`config.mk`:
```
export PLATFORM = asap7
export DESIGN_NAME = v810_excseq
export DESIGN_NICKNAME = d
export VERILOG_FILES = /design/src/rtl/v810_excseq_pkg.sv /design/src/rtl/v810_excseq_arb.sv /design/src/rtl/v810_excseq.sv
export SDC_FILE = /design/constraint.sdc
export NUM_CORES = 1
export LEC_CHECK = 0
export ABC_AREA = 1
export BUFFER_PORTS_ARGS = -buffer_cell BUFx2_ASAP7_75t_R
export CAP_MARGIN = 20
export CORE_MARGIN = 1
export CORE_UTILIZATION = 30
export CORNER = WC
export CTS_BUF_LIST = BUFx4_ASAP7_75t_R
export DETAILED_ROUTE_END_ITERATION = 6
export GPL_TIMING_DRIVEN = 0
export SETUP_SLACK_MARGIN = 15.0
export SLEW_MARGIN = 0
export SYNTH_ARGS = -nofsm -noshare
export SYNTH_HDL_FRONTEND = slang
export SYNTH_SLANG_ARGS = --single-unit
```
`constraint.sdc`:
```
# times in ps, capacitances in fF
create_clock -name CLK -period 435 [get_ports CLK]
set_input_delay 65.25 -clock CLK [delete_from_list [all_inputs] [get_ports CLK]]
set_output_delay 65.25 -clock CLK [all_outputs]
set_load 3 [all_outputs]
```
`src/rtl/v810_excseq_pkg.sv`:
```
// Shared V810 types and constants for the exception sequencer:
// PSW/ECR layouts, system-register selectors, exception codes and sequencer states.
package v810_excseq_pkg;

  typedef struct packed {
    logic [11:0] rsvd_hi;
    logic [3:0]  i;
    logic        np;
    logic        ep;
    logic        ae;
    logic        id;
    logic [1:0]  rsvd_lo;
    logic [9:0]  flags;
  } psw_t;

  typedef struct packed {
    logic [15:0] fecc;
    logic [15:0] eicc;
  } ecr_t;

  localparam logic [4:0] SRSEL_EIPC  = 5'd0;
  localparam logic [4:0] SRSEL_EIPSW = 5'd1;
  localparam logic [4:0] SRSEL_FEPC  = 5'd2;
  localparam logic [4:0] SRSEL_FEPSW = 5'd3;
  localparam logic [4:0] SRSEL_ECR   = 5'd4;
  localparam logic [4:0] SRSEL_PSW   = 5'd5;

  localparam logic [15:0] EXC_CODE_INT_BASE = 16'hFE00;
  localparam logic [15:0] EXC_CODE_DUP      = 16'hFFD0;

  localparam logic [31:0] PSW_ID_MASK = 32'h0000_1000;
  localparam logic [31:0] PSW_AE_MASK = 32'h0000_2000;
  localparam logic [31:0] PSW_EP_MASK = 32'h0000_4000;
  localparam logic [31:0] PSW_NP_MASK = 32'h0000_8000;
  localparam logic [31:0] PSW_I_MASK  = 32'h000F_0000;

  typedef enum logic [2:0] {
    ST_IDLE     = 3'd0,
    ST_SAVE_PC  = 3'd1,
    ST_SAVE_PSW = 3'd2,
    ST_SET_PSW  = 3'd3,
    ST_REDIR    = 3'd4,
    ST_FATAL    = 3'd5
  } excseq_state_t;

endpackage

```
`src/rtl/v810_excseq_arb.sv`:
```
// Combinational acceptance arbiter for the V810 exception sequencer.
// Priority EXC > NMI > INT; picks EI/FE/fatal path and forms ECR and vector codes.
// NMI input present only when V810_EXCSEQ_NMI_EN is defined.
module v810_excseq_arb
  import v810_excseq_pkg::*;
(
  input  logic        psw_np,
  input  logic        psw_ep,
  input  logic        psw_id,
  input  logic [3:0]  psw_i,
  input  logic        exc_req,
  input  logic [15:0] exc_code,
  input  logic        int_req,
  input  logic [3:0]  int_level,
`ifdef V810_EXCSEQ_NMI_EN
  input  logic        nmi_pend,
  output logic        acc_nmi,
`endif
  output logic        acc_exc,
  output logic        acc_int,
  output logic        acc_any,
  output logic        go_fatal,
  output logic        fe_path,
  output logic [15:0] ecr_code,
  output logic [15:0] vec_code
);

  logic        int_ok;
  logic [15:0] int_code;

  assign int_ok   = int_req & ~psw_np & ~psw_ep & ~psw_id & (int_level >= psw_i);
  assign int_code = EXC_CODE_INT_BASE | {8'h00, int_level, 4'h0};

  // Priority selection and code formation for the highest pending source
  always_comb begin
    acc_exc  = 1'b0;
    acc_int  = 1'b0;
    go_fatal = 1'b0;
    fe_path  = 1'b0;
    ecr_code = 16'h0000;
    vec_code = 16'h0000;
`ifdef V810_EXCSEQ_NMI_EN
    acc_nmi  = 1'b0;
`endif
    if (exc_req) begin
      // An exception while already in a handler (EP) is duplexed: vector FFD0, original code to FECC
      acc_exc  = 1'b1;
      go_fatal = psw_np;
      fe_path  = psw_ep;
      ecr_code = exc_code;
      vec_code = psw_ep ? EXC_CODE_DUP : exc_code;
`ifdef V810_EXCSEQ_NMI_EN
    end else if (nmi_pend) begin
      acc_nmi  = 1'b1;
      go_fatal = psw_np;
      fe_path  = 1'b1;
      ecr_code = EXC_CODE_DUP;
      vec_code = EXC_CODE_DUP;
`endif
    end else if (int_ok) begin
      acc_int  = 1'b1;
      ecr_code = int_code;
      vec_code = int_code;
    end
  end

`ifdef V810_EXCSEQ_NMI_EN
  assign acc_any = acc_exc | acc_nmi | acc_int;
`else
  assign acc_any = acc_exc | acc_int;
`endif

endmodule

```
`src/rtl/v810_excseq.sv`:
```
// V810 exception/interrupt sequencer: accepts a request, saves PC/PSW through the
// system-register write port, posts ECR, updates PSW and redirects fetch.
// Optional NMI input/ack enabled by defining V810_EXCSEQ_NMI_EN.
module v810_excseq
  import v810_excseq_pkg::*;
#(
  parameter logic [31:0] VECTOR_BASE = 32'hFFFF_0000
) (
  input  logic        CLK,
  input  logic        RES,
  input  logic        CE,
  input  logic [31:0] PSW,
  input  logic        EXC_REQ,
  input  logic [15:0] EXC_CODE,
  input  logic [31:0] EXC_PC,
  input  logic        INT_REQ,
  input  logic [3:0]  INT_LEVEL,
  input  logic [31:0] INT_PC,
`ifdef V810_EXCSEQ_NMI_EN
  input  logic        NMI_REQ,
  output logic        NMI_ACK,
`endif
  output logic        EXC_ACK,
  output logic        INT_ACK,
  output logic        BUSY,
  output logic [4:0]  SR_WA,
  output logic [31:0] SR_WD,
  output logic        SR_WE,
  output logic [31:0] PSW_SET,
  output logic [31:0] PSW_RESET,
  output logic [15:0] ECR_CC,
  output logic        ECR_SET_EICC,
  output logic        ECR_SET_FECC,
  output logic        REDIR_VALID,
  output logic [31:0] REDIR_PC,
  input  logic        REDIR_READY,
  output logic        FATAL
);

  // Interrupt level raise saturates at 15
  function automatic logic [3:0] sat_inc4(input logic [3:0] v);
    return (v == 4'hF) ? 4'hF : v + 4'd1;
  endfunction

  psw_t          psw_in;
  excseq_state_t state_q, state_nx;

  logic        acc_exc, acc_int, acc_any, go_fatal, fe_path;
  logic [15:0] ecr_code, vec_code;
  logic        pulse_en;

  logic [15:0] code_p0;
  logic [15:0] vec_p0;
  logic [31:0] pc_p0;
  logic [31:0] psw_p0;
  logic        fe_p0;
  logic        int_p0;
  logic [3:0]  lvl_p0;

  assign psw_in   = psw_t'(PSW);
  // Single-shot outputs only take effect on an enabled, non-reset edge
  assign pulse_en = CE & ~RES;

`ifdef V810_EXCSEQ_NMI_EN
  logic acc_nmi;
  logic nmi_prev, nmi_pend;

  // NMI rising-edge capture into a pending flag, cleared when accepted
  always_ff @(posedge CLK) begin
    if (RES) begin
      nmi_prev <= 1'b0;
      nmi_pend <= 1'b0;
    end else if (CE) begin
      nmi_prev <= NMI_REQ;
      if (NMI_REQ && !nmi_prev)
        nmi_pend <= 1'b1;
      else if (state_q == ST_IDLE && acc_nmi)
        nmi_pend <= 1'b0;
    end
  end
`endif

  v810_excseq_arb u_arb (
    .psw_np    (psw_in.np),
    .psw_ep    (psw_in.ep),
    .psw_id    (psw_in.id),
    .psw_i     (psw_in.i),
    .exc_req   (EXC_REQ),
    .exc_code  (EXC_CODE),
    .int_req   (INT_REQ),
    .int_level (INT_LEVEL),
`ifdef V810_EXCSEQ_NMI_EN
    .nmi_pend  (nmi_pend),
    .acc_nmi   (acc_nmi),
`endif
    .acc_exc   (acc_exc),
    .acc_int   (acc_int),
    .acc_any   (acc_any),
    .go_fatal  (go_fatal),
    .fe_path   (fe_path),
    .ecr_code  (ecr_code),
    .vec_code  (vec_code)
  );

  // State register; reset overrides any state including a pending redirect
  always_ff @(posedge CLK) begin
    if (RES)
      state_q <= ST_IDLE;
    else if (CE)
      state_q <= state_nx;
  end

  // Next-state sequencing: accept, two saves, PSW update, redirect handshake
  always_comb begin
    state_nx = state_q;
    case (state_q)
      ST_IDLE:     if (acc_any) state_nx = go_fatal ? ST_FATAL : ST_SAVE_PC;
      ST_SAVE_PC:  state_nx = ST_SAVE_PSW;
      ST_SAVE_PSW: state_nx = ST_SET_PSW;
      ST_SET_PSW:  state_nx = ST_REDIR;
      ST_REDIR:    if (REDIR_READY) state_nx = ST_IDLE;
      ST_FATAL:    state_nx = ST_FATAL;
      default:     state_nx = ST_IDLE;
    endcase
  end

  // Capture of the accepted request: codes, restart PC, PSW snapshot and path
  always_ff @(posedge CLK) begin
    if (RES) begin
      code_p0 <= 16'h0000;
      vec_p0  <= 16'h0000;
      pc_p0   <= 32'h0000_0000;
      psw_p0  <= 32'h0000_0000;
      fe_p0   <= 1'b0;
      int_p0  <= 1'b0;
      lvl_p0  <= 4'h0;
    end else if (CE && state_q == ST_IDLE && acc_any) begin
      code_p0 <= ecr_code;
      vec_p0  <= vec_code;
      pc_p0   <= acc_exc ? EXC_PC : INT_PC;
      psw_p0  <= PSW;
      fe_p0   <= fe_path;
      int_p0  <= acc_int;
      lvl_p0  <= INT_LEVEL;
    end
  end

  // Output decode per state; pulses gated so each is consumed on exactly one edge
  always_comb begin
    EXC_ACK      = 1'b0;
    INT_ACK      = 1'b0;
    BUSY         = 1'b0;
    SR_WA        = 5'd0;
    SR_WD        = 32'h0000_0000;
    SR_WE        = 1'b0;
    PSW_SET      = 32'h0000_0000;
    PSW_RESET    = 32'h0000_0000;
    ECR_CC       = 16'h0000;
    ECR_SET_EICC = 1'b0;
    ECR_SET_FECC = 1'b0;
    REDIR_VALID  = 1'b0;
    REDIR_PC     = 32'h0000_0000;
    FATAL        = 1'b0;
`ifdef V810_EXCSEQ_NMI_EN
    NMI_ACK      = 1'b0;
`endif
    case (state_q)
      ST_IDLE: begin
        EXC_ACK = pulse_en & acc_exc;
        INT_ACK = pulse_en & acc_int;
`ifdef V810_EXCSEQ_NMI_EN
        NMI_ACK = pulse_en & acc_nmi;
`endif
      end
      ST_SAVE_PC: begin
        BUSY         = 1'b1;
        SR_WE        = pulse_en;
        SR_WA        = fe_p0 ? SRSEL_FEPC : SRSEL_EIPC;
        SR_WD        = pc_p0 & 32'hFFFF_FFFE;
        ECR_CC       = code_p0;
        ECR_SET_FECC = pulse_en & fe_p0;
        ECR_SET_EICC = pulse_en & ~fe_p0;
      end
      ST_SAVE_PSW: begin
        BUSY  = 1'b1;
        SR_WE = pulse_en;
        SR_WA = fe_p0 ? SRSEL_FEPSW : SRSEL_EIPSW;
        SR_WD = psw_p0;
      end
      ST_SET_PSW: begin
        BUSY = 1'b1;
        if (pulse_en) begin
          PSW_SET   = fe_p0 ? (PSW_NP_MASK | PSW_ID_MASK) : (PSW_EP_MASK | PSW_ID_MASK);
          PSW_RESET = PSW_AE_MASK;
          if (int_p0) begin
            PSW_SET   = PSW_SET | {12'h000, sat_inc4(lvl_p0), 16'h0000};
            PSW_RESET = PSW_RESET | PSW_I_MASK;
          end
        end
      end
      ST_REDIR: begin
        BUSY        = 1'b1;
        REDIR_VALID = 1'b1;
        REDIR_PC    = VECTOR_BASE | {16'h0000, vec_p0};
      end
      ST_FATAL: begin
        BUSY  = 1'b1;
        FATAL = 1'b1;
      end
      default: ;
    endcase
  end

endmodule

```
Yosys cells after proc, flatten, opt, wreduce, memory -nomap -nowiden

Cells that the tools add are included.
W data, S select, Z words.

Reductions and logical operators: 6
Eq/ne operators: 8
Add/sub/neg operators: 1
Bitwise logic cells: 16
Magnitude comparators: 1
Mux-type cells: 36

Operator list:

| operator              | number |
|---|---|
| $mux W20              | 6 |
| $mux W16              | 6 |
| $mux W32              | 2 |
| $pmux W32 S2          | 1 |
| $or A16 B20 Y20       | 1 |
| $pmux W3 S6           | 1 |
| $mux W1               | 13 |
| $and A1 B1 Y1         | 9 |
| $mux W3               | 3 |
| $eq A3 B2 Y1 const B  | 2 |
| $eq A3 B3 Y1 const B  | 2 |
| $not A1 Y1            | 5 |
| $reduce_or A5 Y1      | 1 |
| $add A4 B1 Y4 const B | 1 |
| $eq A4 B4 Y1 const B  | 1 |
| $ge A4 B4 Y1          | 1 |
| $mux W2               | 2 |
| $mux W4               | 1 |
| $ne A2 B2 Y1 const B  | 2 |
| $pmux W2 S2           | 1 |
| $eq A3 B1 Y1 const B  | 1 |
| $logic_not A3 Y1      | 1 |
| $reduce_and A3 Y1     | 1 |
| $logic_and A1 B1 Y1   | 2 |
| other kinds (2)       | 2 |

Register bits after elaboration: 105
Logic and storage cells: 76
Input port bits: 122

Logic depth before layout (Yosys ltp)

Gate-level depths: netlist of run 1.

Depth after elaboration: 10
Depth in mapped cells: 10
Gate-level depth less buffers: 9

By module

Synthesis of run 1 repeated with hierarchy kept, for this count alone.

Cells, all modules: 889
Area, all modules: 99.756 µm²

By module, submodules not included:

| module          | instances | seq. area each (µm²) | cells each | area an instance (µm²) |
|---|---|---|---|---|
| v810_excseq     | 1         | 30.326               | 803        | 92.175 |
| v810_excseq_arb | 1         | 0.000                | 86         | 7.582 |

Least setup slack after synthesis of run 1

OpenSTA, ideal clock, no wires.

Path kind: flip-flop to output port
Start: register state_q[1]
End: output port SR_WD[10]
Cell stages (with the launch flop): 7
Data required time: 369.8 ps
Setup slack: -25.3 ps
Buffers on the path: 2
Data arrival time: 395.0 ps
Path through: DFFHQNx1 -> INVx1 -> AND3x1 -> INVx1 -> BUFx2 -> BUFx3 -> OAI22x1

Cells in the longest elaborated chain, start to end: 2

RTL lines:

| element                                             | RTL line           | text |
|---|---|---|
| from (decl)                                         | v810_excseq.sv:46  | `excseq_state_t state_q, state_nx;` |
| from (signal assigned)                              | v810_excseq.sv:110 | `state_q <= state_nx;` |
| $eq A3 B2 Y1 / $eq A3 B1 Y1 (equally long branches) | v810_excseq.sv:167 | `case (state_q)` |
| $pmux W32 S2 (*)                                    | v810_excseq.sv:167 |  |
| to (decl)                                           | v810_excseq.sv:27  | `output logic [31:0] SR_WD,` |

Every way passes the cells marked *; elsewhere a longest branch is shown, timed or not.

Final worst setup path of run 1

Start: register state_q[2]
End: output port REDIR_PC[7]

Cells in the longest elaborated chain, start to end: 2

RTL lines:

| element      | RTL line           | text |
|---|---|---|
| $eq A3 B3 Y1 | v810_excseq.sv:167 |  |
| $mux W32     | v810_excseq.sv:167 |  |
| to (decl)    | v810_excseq.sv:35  | `output logic [31:0] REDIR_PC,` |

No other way between the ends.

==> impl_summary.txt, run 1 <==
----------------------------------------------------
[Route]
  Violation count after the first detailed-routing iteration ... 92
  First-pass iteration count of the detailed router ... 4
  M4 Routed Length ... 287 um
  Length of routed wiring on M2 ... 1110 um
  Routed length per instance ... roughly 2.1 um
  Total detailed-routing wirelength ... 2940 um
  ANT nets after route ... 0
  Routed via count ... between 8k and 9k
  Amount of wire on M3 after detailed routing ... 1350 um
  DRC violations left ... 0
  Ratio of routed vias to standard cells ... 5.98

[STA]
  Worst Skew ... 7.47 ps
  Worst hold margin ... 7.79 ps
  Slew at the pin with the worst max-slew slack ... 125 ps
  Final Hold Fails ... 0
  Final slew viol count ... 0
  Final critical-path share of the clock period ... 115%
  Final setup violation count ... 202
  Clock period minus worst slack ... 501 ps
  Headroom to the max-slew limit ... 60.9%
  RSZ-0062 raised after global routing ... yes
  F_max ... 2000 MHz
  Setup slack of the critical path after layout ... -65.7 ps

[Floorplan]
  DIE AREA ... 397 um2
  Num ports ... about 280
  Die Height ... 19.9 um
  Starting Density ... 30.3%
  Width of the die ... between 15 and 20 um
  Core region area ... 319 um2
  Std cell rows ... 66

[Run]
  Total of max-cap violations ... 0

[Power]
  Share of total power in combinational logic ... between 40% and 50%
  Peak supply drop ... approximately 0.0015 V
  Switching part of the total ... between 30% and 40%
  PwrDens ... around 4700 nW/um2
  Pwr Total ... slightly above 0.0007 W
  Cell leakage power ... between 2000 and 3000 nW
  Power share of the clock group ... between 10% and 20%
  Net switching power figure ... 0.000252 W
  Internal Dissipation ... 0.000466 W
  Relative contribution of sequential cells to total power ... between 30 and 40%

[Clock tree]
  Clock Sink Count ... 104
  TritonCTS Buffers ... 9
  Maximum clock insertion buffer count ... 2
  CTS Root Cell ... BUFx4
  CTS H-tree lvls ... 3
  Clock tree from TritonCTS ... done
  Clock latency on the worst-skew pair ... 100 ps
  Clock transition at path regs ... 58 ps

[Critical path]
  Crit start category ... flop
  Most frequent CP cell ... BUFx6f
  Slowest cell on crit path ... DFFHQNx1
  Kind of cell adding the most delay to the critical path ... buffers and inverters
  CP Cell Sequence ... BUFx3 > INVx2 > AND3x1 > BUFx6f > BUFx12f > AND2x4 > BUFx6f
  Number of buffers and inverters on the critical path ... 5
  Start-to-end type of the worst setup path ... flop to output pin
  Data required time at the worst endpoint ... 370 ps
  Kind of end point of the critical path ... output pin
  Max Fanout on Critical Path ... 7
  Data arrival time at the worst-slack endpoint ... around 440 ps
  Crit-path max cell delay ... between 100 and 150 ps

[Finish]
  Most common library cell in the layout ignoring fill and taps ... BUFx2
  Layout Nets ... between 1k and 1.5k
  Number of antenna diodes ... 0
  Post-Layout Cell Count ... roughly 1.4k
  Share of final-layout standard cells stronger than drive strength 1 ... 55.2%
  Layout-stage area growth over the synthesis result ... 58.4%
  Top library cells by usage in the layout, fill and taps aside ... BUFx2 (238), BUFx6f (119), DFFHQNx1 (104)

[Placement]
  Placed Instances ... 1269
  Weighted congestion at the end of routability-driven global placement ... between 0.5 and 0.6
  Detailed placement HPWL ... 2120 um
  PortBufs ... 221

[Logic synthesis]
  Async set-reset flop share out of synthesis ... 0%
  Post-synthesis instance area ... 96.4 um2
  Synthesized area per cell ... 0.112 um2
  Cell taking the most area after synthesis ... DFFHQNx1
  Number of warnings issued by yosys ... 1
  Synthesized flop and latch total ... 104
  Cell variety after synth ... 28
  Part of the Yosys area used for sequential elements ... 31.4%
  Gate count after technology mapping ... 862
  Most frequently used flop master after synthesis ... DFFHQNx1
  Synth top area cells ... DFFHQNx1 (31%), NAND2x1 (12%), AOI21x1 (9.3%)
  Share of the synthesized area in the top cell type ... 31.4%

[Global route]
  Remaining Overflow, GRT ... 0
  Wire length of the first global-routing pass ... 4330 um
  Pin count of the biggest net entering global routing ... 19
  Total routing usage reported by global routing ... 8.95%
  Via count of the first global-routing pass ... ~8.1k

[Outcome]
  Violations in the final reports ... negative setup slack
  Outcome ... complete, but fails checks

[Worst hold path]
  Hold Crit Class ... input pin to flop

----------------------------------------------------
stage by stage:
stage	setup TNS (ps)	util (%)	worst slack (ps)	instance area (um2)
finish	-9137	48.0	-65.7	153
CTS	-8513	46.6	-63.5	148
global route	-11452	48.0	-78.6	153
floorplan	0	-	14.6	99.1
global placement	-3623	37.4	-58.7	119
detailed placement	-3871	37.4	-59.9	119
power by group through the flow:
stage	sequential (W)	combinational, W	clock, W
5_1_grt	0.000269	0.000341	0.000133
3_3_place_gp	0.000275	0.000201	0
4_1_cts	0.000267	0.000310	0.000127
2_1_floorplan	0.000274	0.000155	0
3_5_place_dp	0.000275	0.000202	0
6_report	0.000268	0.000328	0.000125
worst register-to-register path, delay by kind of cell (launching register included):
family,cells,stage delay (ps)
simple gates,4,141
compound gates,1,25
buf+inv,6,200
flops,1,106
cells in the mapped netlist (all sizes together), types with 10 or more instances:
| cell | number |
|---|---|
| AND3 | 69 |
| INV | 98 |
| OAI21 | 20 |
| BUF | 142 |
| NOR2 | 78 |
| OAI22 | 18 |
| AOI21 | 77 |
| DFFHQN | 104 |
| AO32 | 13 |
| OR3 | 10 |
| NAND2 | 134 |
| AND2 | 54 |
| AO21 | 33 |
state kept, by name (all words and copies together) (netlist names):
register,count
psw_p0,32
lvl_p0,4
pc_p0,31
int_p0,1
fe_p0,1
vec_p0,16
code_p0,16
state_q,3
repair_timing:
action                                 4_1_cts  5_1_grt
gates resized for setup                    492       72
hold buffers                                26        2
cloned                                      24        2
endpoints found under the hold margin       26        2
setup buffers                               53       16
pin swaps                                   72       51
setup endpoints to repair                  202      205
worst paths after layout:
kind | startpoint | endpoint | slack [ps] | cells past startpoint
worst min-delay path | EXC_CODE[3] | vec_p0[3] | 8 | 4
worst max register to register | state_q[2] | pc_p0[13] | -58 | 11
worst max-delay path | state_q[2] | REDIR_PC[7] | -66 | 7
worst min register to register | psw_p0[20] | psw_p0[20] | 98 | 2
cells by family (layout without fill, tap and decap cells):
family	count (synthesis)	after routing	synth area share, %
other	1	55	0.0454
buffers and inverters	240	575	16.0
AOI/OAI and AO/OA	165	165	19.5
xor gates and xnor gates	5	5	0.831
DFF	104	104	31.4
and+or+nand+nor	347	348	32.2
area by class of cell:
| class | instances | area [um2] |
|---|---|---|
| Timing Repair Buffer | 336 | 37.1 |
| Clock buffer | 10 | 1.02 |
| Multi-Input combinational cell | 518 | 58.2 |
| Clock inverter | 6 | 1.04 |
| Buffer | 125 | 14.3 |
| Tap cell | 132 | 3.85 |
| Sequential cell | 104 | 30.3 |
| Inverter | 98 | 4.55 |
| Fill cell | 1601 | 166 |
| Tie cell | 55 | 2.41 |
per-layer routing:
metal	GRT usage [%]	part of all wire [%]	vias up
M2	19.5	38	4267
M6	0	0	0
M7	0	0	-
M1	-	-	3354
M4	3.54	9.8	163
M3	17.4	46	496
M5	3.29	6.5	0
Power figures use the tool's default switching activity.
==> inputs of run 2 (changes only) <==
--- a/config.mk
+++ b/config.mk
@@ -18,4 +18,6 @@
 export SLEW_MARGIN = 0
 export SYNTH_ARGS = -nofsm -noshare
 export SYNTH_HDL_FRONTEND = slang
+export SYNTH_HIERARCHICAL = 1
+export SYNTH_MINIMUM_KEEP_SIZE = 0
 export SYNTH_SLANG_ARGS = --single-unit
==> run 2 against run 1 <==
The flow still finishes with violations (negative setup slack); clock skew increased by 1.7 ps; first-iteration DRC count increased by 24%; count of clock-buffer cells in the layout decreased by 1; global-route usage decreased by 0.67 points; highest routed layer unchanged.
==> impl_summary.txt, run 2 <==
----------------------------------------------------
[Floorplan]
  Core region area ... 329 um2
  DIE AREA ... 409 um2
  Num ports ... 279
  Std cell rows ... 67
  Die Height ... 20.2 um
  Width of the die ... 20.2 um
  Starting Density ... 30.3%

[Critical path]
  Max Fanout on Critical Path ... 7
  Crit start category ... flop
  Data required time at the worst endpoint ... 370 ps
  Kind of cell adding the most delay to the critical path ... buffers and inverters
  R2r worst-path depth ... 13
  Most frequent CP cell ... BUFx2
  Startpoint of the worst-slack reg-to-reg timing path ... state_q[0]
  Data arrival time at the worst-slack endpoint ... between 400 and 500 ps
  Levels on crit path ... 7
  Reg-to-reg setup timing slack ... -47 ps
  Slowest cell on crit path ... DFFHQNx1
  Kind of end point of the critical path ... output pin
  Number of buffers and inverters on the critical path ... 5
  Start-to-end type of the worst setup path ... flop to output pin
  CP Cell Sequence ... BUFx6f > INVx4 > AND3x4 > BUFx3 > AO32x1 > BUFx2 > BUFx2
  Reg-to-reg critical path endpoint ... psw_p0[17]
  Crit-path max cell delay ... 89 ps

[Route]
  Violation count after the first detailed-routing iteration ... 114
  Ratio of routed vias to standard cells ... about 6.1
  ANT nets after route ... 0
  Total detailed-routing wirelength ... roughly 2900 um
  Routed length per instance ... 2.15 um
  First-pass iteration count of the detailed router ... 4
  Routed via count ... approximately 8.3k
  DRC violations left ... 0

[Worst hold path]
  Worst Hold Depth ... 4
  Worst hold path endpoint ... psw_p0[11]
  Hold Crit Class ... input pin to flop
  Source of the worst hold timing path ... PSW[11]

[Placement]
  PortBufs ... 219
  Detailed placement HPWL ... 2240 um
  Post-Place Setup Slack ... -94.7 ps
  Weighted congestion at the end of routability-driven global placement ... 0.555
  Placed Instances ... 1296

[Logic synthesis]
  Most frequently used flop master after synthesis ... DFFHQNx1
  Synthesized area per cell ... roughly 0.11 um2
  Cell variety after synth ... 29
  Number of warnings issued by yosys ... 33
  Cell taking the most area after synthesis ... DFFHQNx1
  Dominant cell by count in the synthesized netlist ... INVx1
  Post-synthesis instance area ... 99.8 um2
  Ranking of synthesized cells by instance count ... INVx1 (149), BUFx2 (133), AOI21x1 (124)
  Gate count after technology mapping ... 889
  Async set-reset flop share out of synthesis ... 0%
  Synthesized flop and latch total ... 104
  Share of the synthesized area in the top cell type ... 30.4%
  Synth top area cells ... DFFHQNx1 (30%), AOI21x1 (14%), OA21x2 (11%)
  Part of the Yosys area used for sequential elements ... 30.4%

[Finish]
  Number of antenna diodes ... 0
  Layout Nets ... between 1k and 1.5k
  Share of final-layout standard cells stronger than drive strength 1 ... a little under three fifths
  Max reg flops ... 32
  Post-Layout Cell Count ... 1369
  Most common library cell in the layout ignoring fill and taps ... BUFx2
  Register containing the most flip-flops in the final layout ... psw_p0
  Top library cells by usage in the layout, fill and taps aside ... BUFx2 (224), INVx1 (145), BUFx6f (137)
  Leading registers by flop count ... psw_p0: 32 flops, pc_p0: 31 flops
  Layout-stage area growth over the synthesis result ... 47.9%

[STA]
  Post-route setup TNS ... -8510 ps
  Clock period minus worst slack ... 512 ps
  Final Hold Fails ... 0
  Worst hold margin ... 3.06 ps
  F_max ... approximately 2000 MHz
  RSZ-0062 raised after global routing ... yes
  Final slew viol count ... 0
  Slew at the pin with the worst max-slew slack ... 138 ps
  Headroom to the max-slew limit ... 56.8%
  Setup slack of the critical path after layout ... -76.8 ps
  Final setup violation count ... 194
  Worst Skew ... 9.21 ps
  Final critical-path share of the clock period ... 118%

[Global route]
  Via count of the first global-routing pass ... 7988
  Wire length of the first global-routing pass ... 4220 um
  Remaining Overflow, GRT ... 0
  Pin count of the biggest net entering global routing ... 22
  Total routing usage reported by global routing ... under 10%

[Power]
  Peak supply drop ... roughly 0.0014 V
  Cell leakage power ... roughly 2700 nW
  PwrDens ... roughly 4400 nW/um2

[Clock tree]
  CTS H-tree lvls ... 3
  Clock tree from TritonCTS ... done
  CTS Root Cell ... BUFx4
  Clock transition at path regs ... between 50 and 60 ps
  Clock Sink Count ... 104
  Maximum clock insertion buffer count ... 2
  Clock latency on the worst-skew pair ... 103 ps
  TritonCTS Buffers ... 9

[Run]
  Total of max-cap violations ... 0

[Outcome]
  Violations in the final reports ... negative setup slack
  Outcome ... complete, but fails checks

----------------------------------------------------
run 2: metal layers:
layer	part of all wire [%]	global-route usage (%)	wire, um	vias up
M1	-	-	-	3353
M2	38	17.1	1110	4331
M3	47	16.7	1390	476
M4	8.8	3.32	260	186
M5	6.2	3.29	182	0
M6	0	0	0	0
M7	0	0	0	-
run 2: worst register-to-register path: stages (launching register included):
cell and delay [ps]:
DFFHQNx1 89, BUFx6f 39, BUFx6f 29, NAND2x2 21, BUFx6f 31, NOR2x2 16, BUFx6f 30, AND2x4 31
BUFx12f 30, BUFx12f 33, BUFx6f 34, BUFx12f 26, AOI21x1 18, OA21x2 35
run 2: worst max-delay path by stage:
stage / end / startpoint / slack [ps]
after global placement: psw_p0[5] / PSW[18] / -92
after CTS: SR_WD[2] / state_q[2] / -77
final: SR_WD[2] / state_q[0] / -77
after detailed placement: psw_p0[4] / PSW[18] / -95
after global routing: SR_WD[2] / state_q[0] / -91
after floorplan: int_p0 / PSW[18] / -19
run 2: per-stage QoR:
stage          util (%)  total power [W]  area, um2
4_1_cts            41.9         0.000615        138
3_5_place_dp       37.2         0.000451        123
3_3_place_gp       37.2         0.000451        123
6_report           44.8         0.000644        148
2_1_floorplan         -         0.000410        103
5_1_grt            44.8         0.000664        148
run 2: cell families after synthesis:
| kind of cell | after synthesis | synth area share, % |
|---|---|---|
| other cells | 1 | 0.0438 |
| simple gates | 181 | 16.5 |
| flops | 104 | 30.4 |
| xor+xnor | 3 | 0.497 |
| buf+inv | 322 | 21.6 |
| compound gates | 278 | 30.9 |
run 2: final cells by class:
cell class                 instances  area (um2)
buffer                           142        14.8
clock buffer                       9       0.919
fill                            1711         182
tie                               55        2.41
inverter                         155        7.07
timing repair buffer             301        35.3
clock inverter                     7        1.66
tap                              134        3.91
multi-input combinational        462        51.2
sequential                       104        30.3
run 2: report_power, final:
group	switching, W	leakage, nW	internal (W)
clock	0.0000962	33.3	0.0000426
combinational	0.000119	2370	0.000129
sequential	0.00000708	280	0.000248
run 2: repair_timing:
action | 4_1_cts | 5_1_grt
gates resized for setup | 309 | 123
setup buffers | 21 | 33
hold buffers | 11 | 4
hold endpoints to repair | 11 | 4
endpoints found under the setup margin | 101 | 201
cloned | 6 | 10
pin swaps | 11 | 62
==> inputs of run 3 (changes only) <==
--- a/config.mk
+++ b/config.mk
@@ -6,7 +6,7 @@
 export NUM_CORES = 1
 export LEC_CHECK = 0
 export ABC_AREA = 1
-export BUFFER_PORTS_ARGS = -buffer_cell BUFx2_ASAP7_75t_R
+export BUFFER_PORTS_ARGS = -buffer_cell BUFx3_ASAP7_75t_R
 export CAP_MARGIN = 20
 export CORE_MARGIN = 1
 export CORE_UTILIZATION = 30
==> constraint.sdc (replaced) <==
# times in ps, capacitances in fF
create_clock -name CLK -period 435 [get_ports CLK]
set_input_delay 65.25 -clock CLK [delete_from_list [all_inputs] [get_ports CLK]]
set_output_delay 65.25 -clock CLK [all_outputs]
set_load 10 [all_outputs]
==> run 3 against run 2 <==
Global-route usage grew 0.11 points; critical path depth grew 1; utilization grew 0.47 points; power grew 1.9%; the run still ends with negative setup slack unresolved; sequential power is essentially flat; count of clock-buffer cells in the layout is the same; critical endpoint is now REDIR_PC[7]; first-iteration DRC count shrank 0.88%; register-to-register slack gained 43 ps; highest routed layer unchanged; clock power shrank 8%; maximum frequency grew 0.90%; non-clock buffer count shrank 12.
==> impl_summary.txt, run 3 (synthesized netlist as in run 2, its figures left out) <==
----------------------------------------------------
[Global route]
  Remaining Overflow, GRT ... 0
  Total routing usage reported by global routing ... roughly 8.4%
  Wire length of the first global-routing pass ... 4290 um
  Pin count of the biggest net entering global routing ... 20
  Via count of the first global-routing pass ... approximately 8k

[Floorplan]
  Starting Density ... 30.3%
  Num ports ... 279
  Std cell rows ... between 60 and 70
  Die Height ... 20.2 um
  Core region area ... between 300 and 400 um2
  Width of the die ... 20.2 um
  DIE AREA ... between 400 and 500 um2

[Route]
  ANT nets after route ... 0
  Routed via count ... 8184
  First-pass iteration count of the detailed router ... 3
  Routed length per instance ... about 2.1 um
  Violation count after the first detailed-routing iteration ... 113
  Ratio of routed vias to standard cells ... roughly 6.0
  Total detailed-routing wirelength ... just under 3000 um
  DRC violations left ... 0

[Placement]
  Post-Place Setup Slack ... -94.2 ps
  Dpl cell area ... 127 um2
  Weighted congestion at the end of routability-driven global placement ... 0.566
  Detailed placement HPWL ... 2240 um
  PortBufs ... between 200 and 250

[Critical path]
  Data required time at the worst endpoint ... 370 ps
  Data arrival time at the worst-slack endpoint ... about 440 ps
  Kind of end point of the critical path ... output pin
  Reg-to-reg critical path endpoint ... vec_p0[12]
  Reg-to-reg setup timing slack ... -4 ps
  R2r worst-path depth ... 11
  Crit start category ... flop
  Max Fanout on Critical Path ... 7
  Startpoint of the worst-slack reg-to-reg timing path ... state_q[1]
  Start-to-end type of the worst setup path ... flop to output pin

[Worst hold path]
  Hold Crit Class ... input pin to flop
  Worst Hold Depth ... 4
  Worst hold path endpoint ... psw_p0[30]
  Source of the worst hold timing path ... PSW[30]

[STA]
  RSZ-0062 raised after global routing ... yes
  Final setup violation count ... approximately 120
  Setup slack of the critical path after layout ... -72.2 ps
  Clock period minus worst slack ... 507 ps
  Slew at the pin with the worst max-slew slack ... roughly 150 ps
  Worst hold margin ... ~3 ps
  F_max ... 1970 MHz
  Final critical-path share of the clock period ... 117%
  Final Hold Fails ... 0
  Final slew viol count ... 0
  Worst Skew ... 7.95 ps
  Headroom to the max-slew limit ... about 53%
  Post-route setup TNS ... -6159 ps

[Clock tree]
  Clock latency on the worst-skew pair ... 102 ps
  Clock tree from TritonCTS ... done
  Clock transition at path regs ... 55 ps
  CTS Root Cell ... BUFx4
  CTS H-tree lvls ... 3
  Clock Sink Count ... 104
  Maximum clock insertion buffer count ... 2
  TritonCTS Buffers ... 9

[Finish]
  FILL cells ... around 1.7k
  Leading registers by flop count ... psw_p0: 32 flops, pc_p0: 31 flops
  Layout-stage area growth over the synthesis result ... 49.4%
  Number of antenna diodes ... 0
  Share of final-layout standard cells stronger than drive strength 1 ... 54.5%
  Max reg flops ... 32
  Most common library cell in the layout ignoring fill and taps ... BUFx3
  Layout Nets ... 1340
  Layout Cell Area excl Fill ... 149 um2
  Register containing the most flip-flops in the final layout ... psw_p0
  Top library cells by usage in the layout, fill and taps aside ... BUFx3 (161), INVx1 (144), AOI21x1 (124)

[Power]
  Pwr Total ... 0.000657 W
  Peak supply drop ... 0.00116 V
  PwrDens ... around 4400 nW/um2
  Cell leakage power ... around 2900 nW

[Outcome]
  Violations in the final reports ... negative setup slack
  Outcome ... complete, but fails checks

[Run]
  Total of max-cap violations ... 0

----------------------------------------------------
==> run 3: final cells by class <==
| class | instances | area [um2] | share of cell area (%) |
|---|---|---|---|
| Clock buffer | 9 | 0.919 | 0.616 |
| Sequential cell | 104 | 30.3 | 20.3 |
| Tie cell | 55 | 2.41 | 1.61 |
| Inverter | 155 | 7.06 | 4.73 |
| Timing Repair Buffer | 267 | 34.7 | 23.3 |
| Buffer | 164 | 17.7 | 11.9 |
| Multi-Input combinational cell | 462 | 50.6 | 34.0 |
| Tap cell | 134 | 3.91 | 2.62 |
| Clock inverter | 7 | 1.37 | 0.919 |
==> run 3: worst max-delay path: stages, from the launching register on <==
cell      delay [ps]
DFFHQNx1          90
BUFx6f            36
BUFx6f            26
NAND2x2           15
BUFx3             30
NOR2x2            30
BUFx6f            45
AND2x4            34
BUFx12f           29
==> run 3: repair_timing <==
item,in CTS,in global routing
pin swaps,8,6
resized for setup,342,75
cloned,4,3
endpoints found under the setup margin,102,201
setup buffers,21,7
hold buffers,5,8
endpoints found under the hold margin,5,8
==> run 3: stage by stage <==
step | std cells | utilization, %
after global routing | 1357 | 45.3
after global placement | 1296 | 38.5
after floorplan | 943 | -
after detailed placement | 1296 | 38.5
final | 1357 | 45.3
after CTS | 1342 | 44.2
==> run 3: where the power goes <==
group	switching (W)	total (W)	internal, W
registers	0.00000669	0.000255	0.000248
clock network	0.0000886	0.000128	0.0000391
logic	0.000148	0.000274	0.000123
total	0.000244	0.000657	0.000410
==> run 3: worst max path at each step <==
stage	slack, ps	end	start
final	-72	REDIR_PC[7]	state_q[1]
after global routing	-91	REDIR_PC[3]	state_q[1]
after CTS	-87	SR_WD[1]	state_q[0]
after detailed placement	-94	pc_p0[28]	PSW[18]
after global placement	-93	pc_p0[29]	PSW[18]
after floorplan	-19	int_p0	PSW[18]
==> run 3: routing by layer <==
layer / share of wire [%] / wire [um] / track usage, %
M2: 40 / 1150 / 18.6
M3: 47 / 1350 / 16.4
M4: 7.2 / 207 / 2.89
M5: 6.1 / 177 / 3.16
M6: 0 / 0 / 0
M7: 0 / 0 / 0
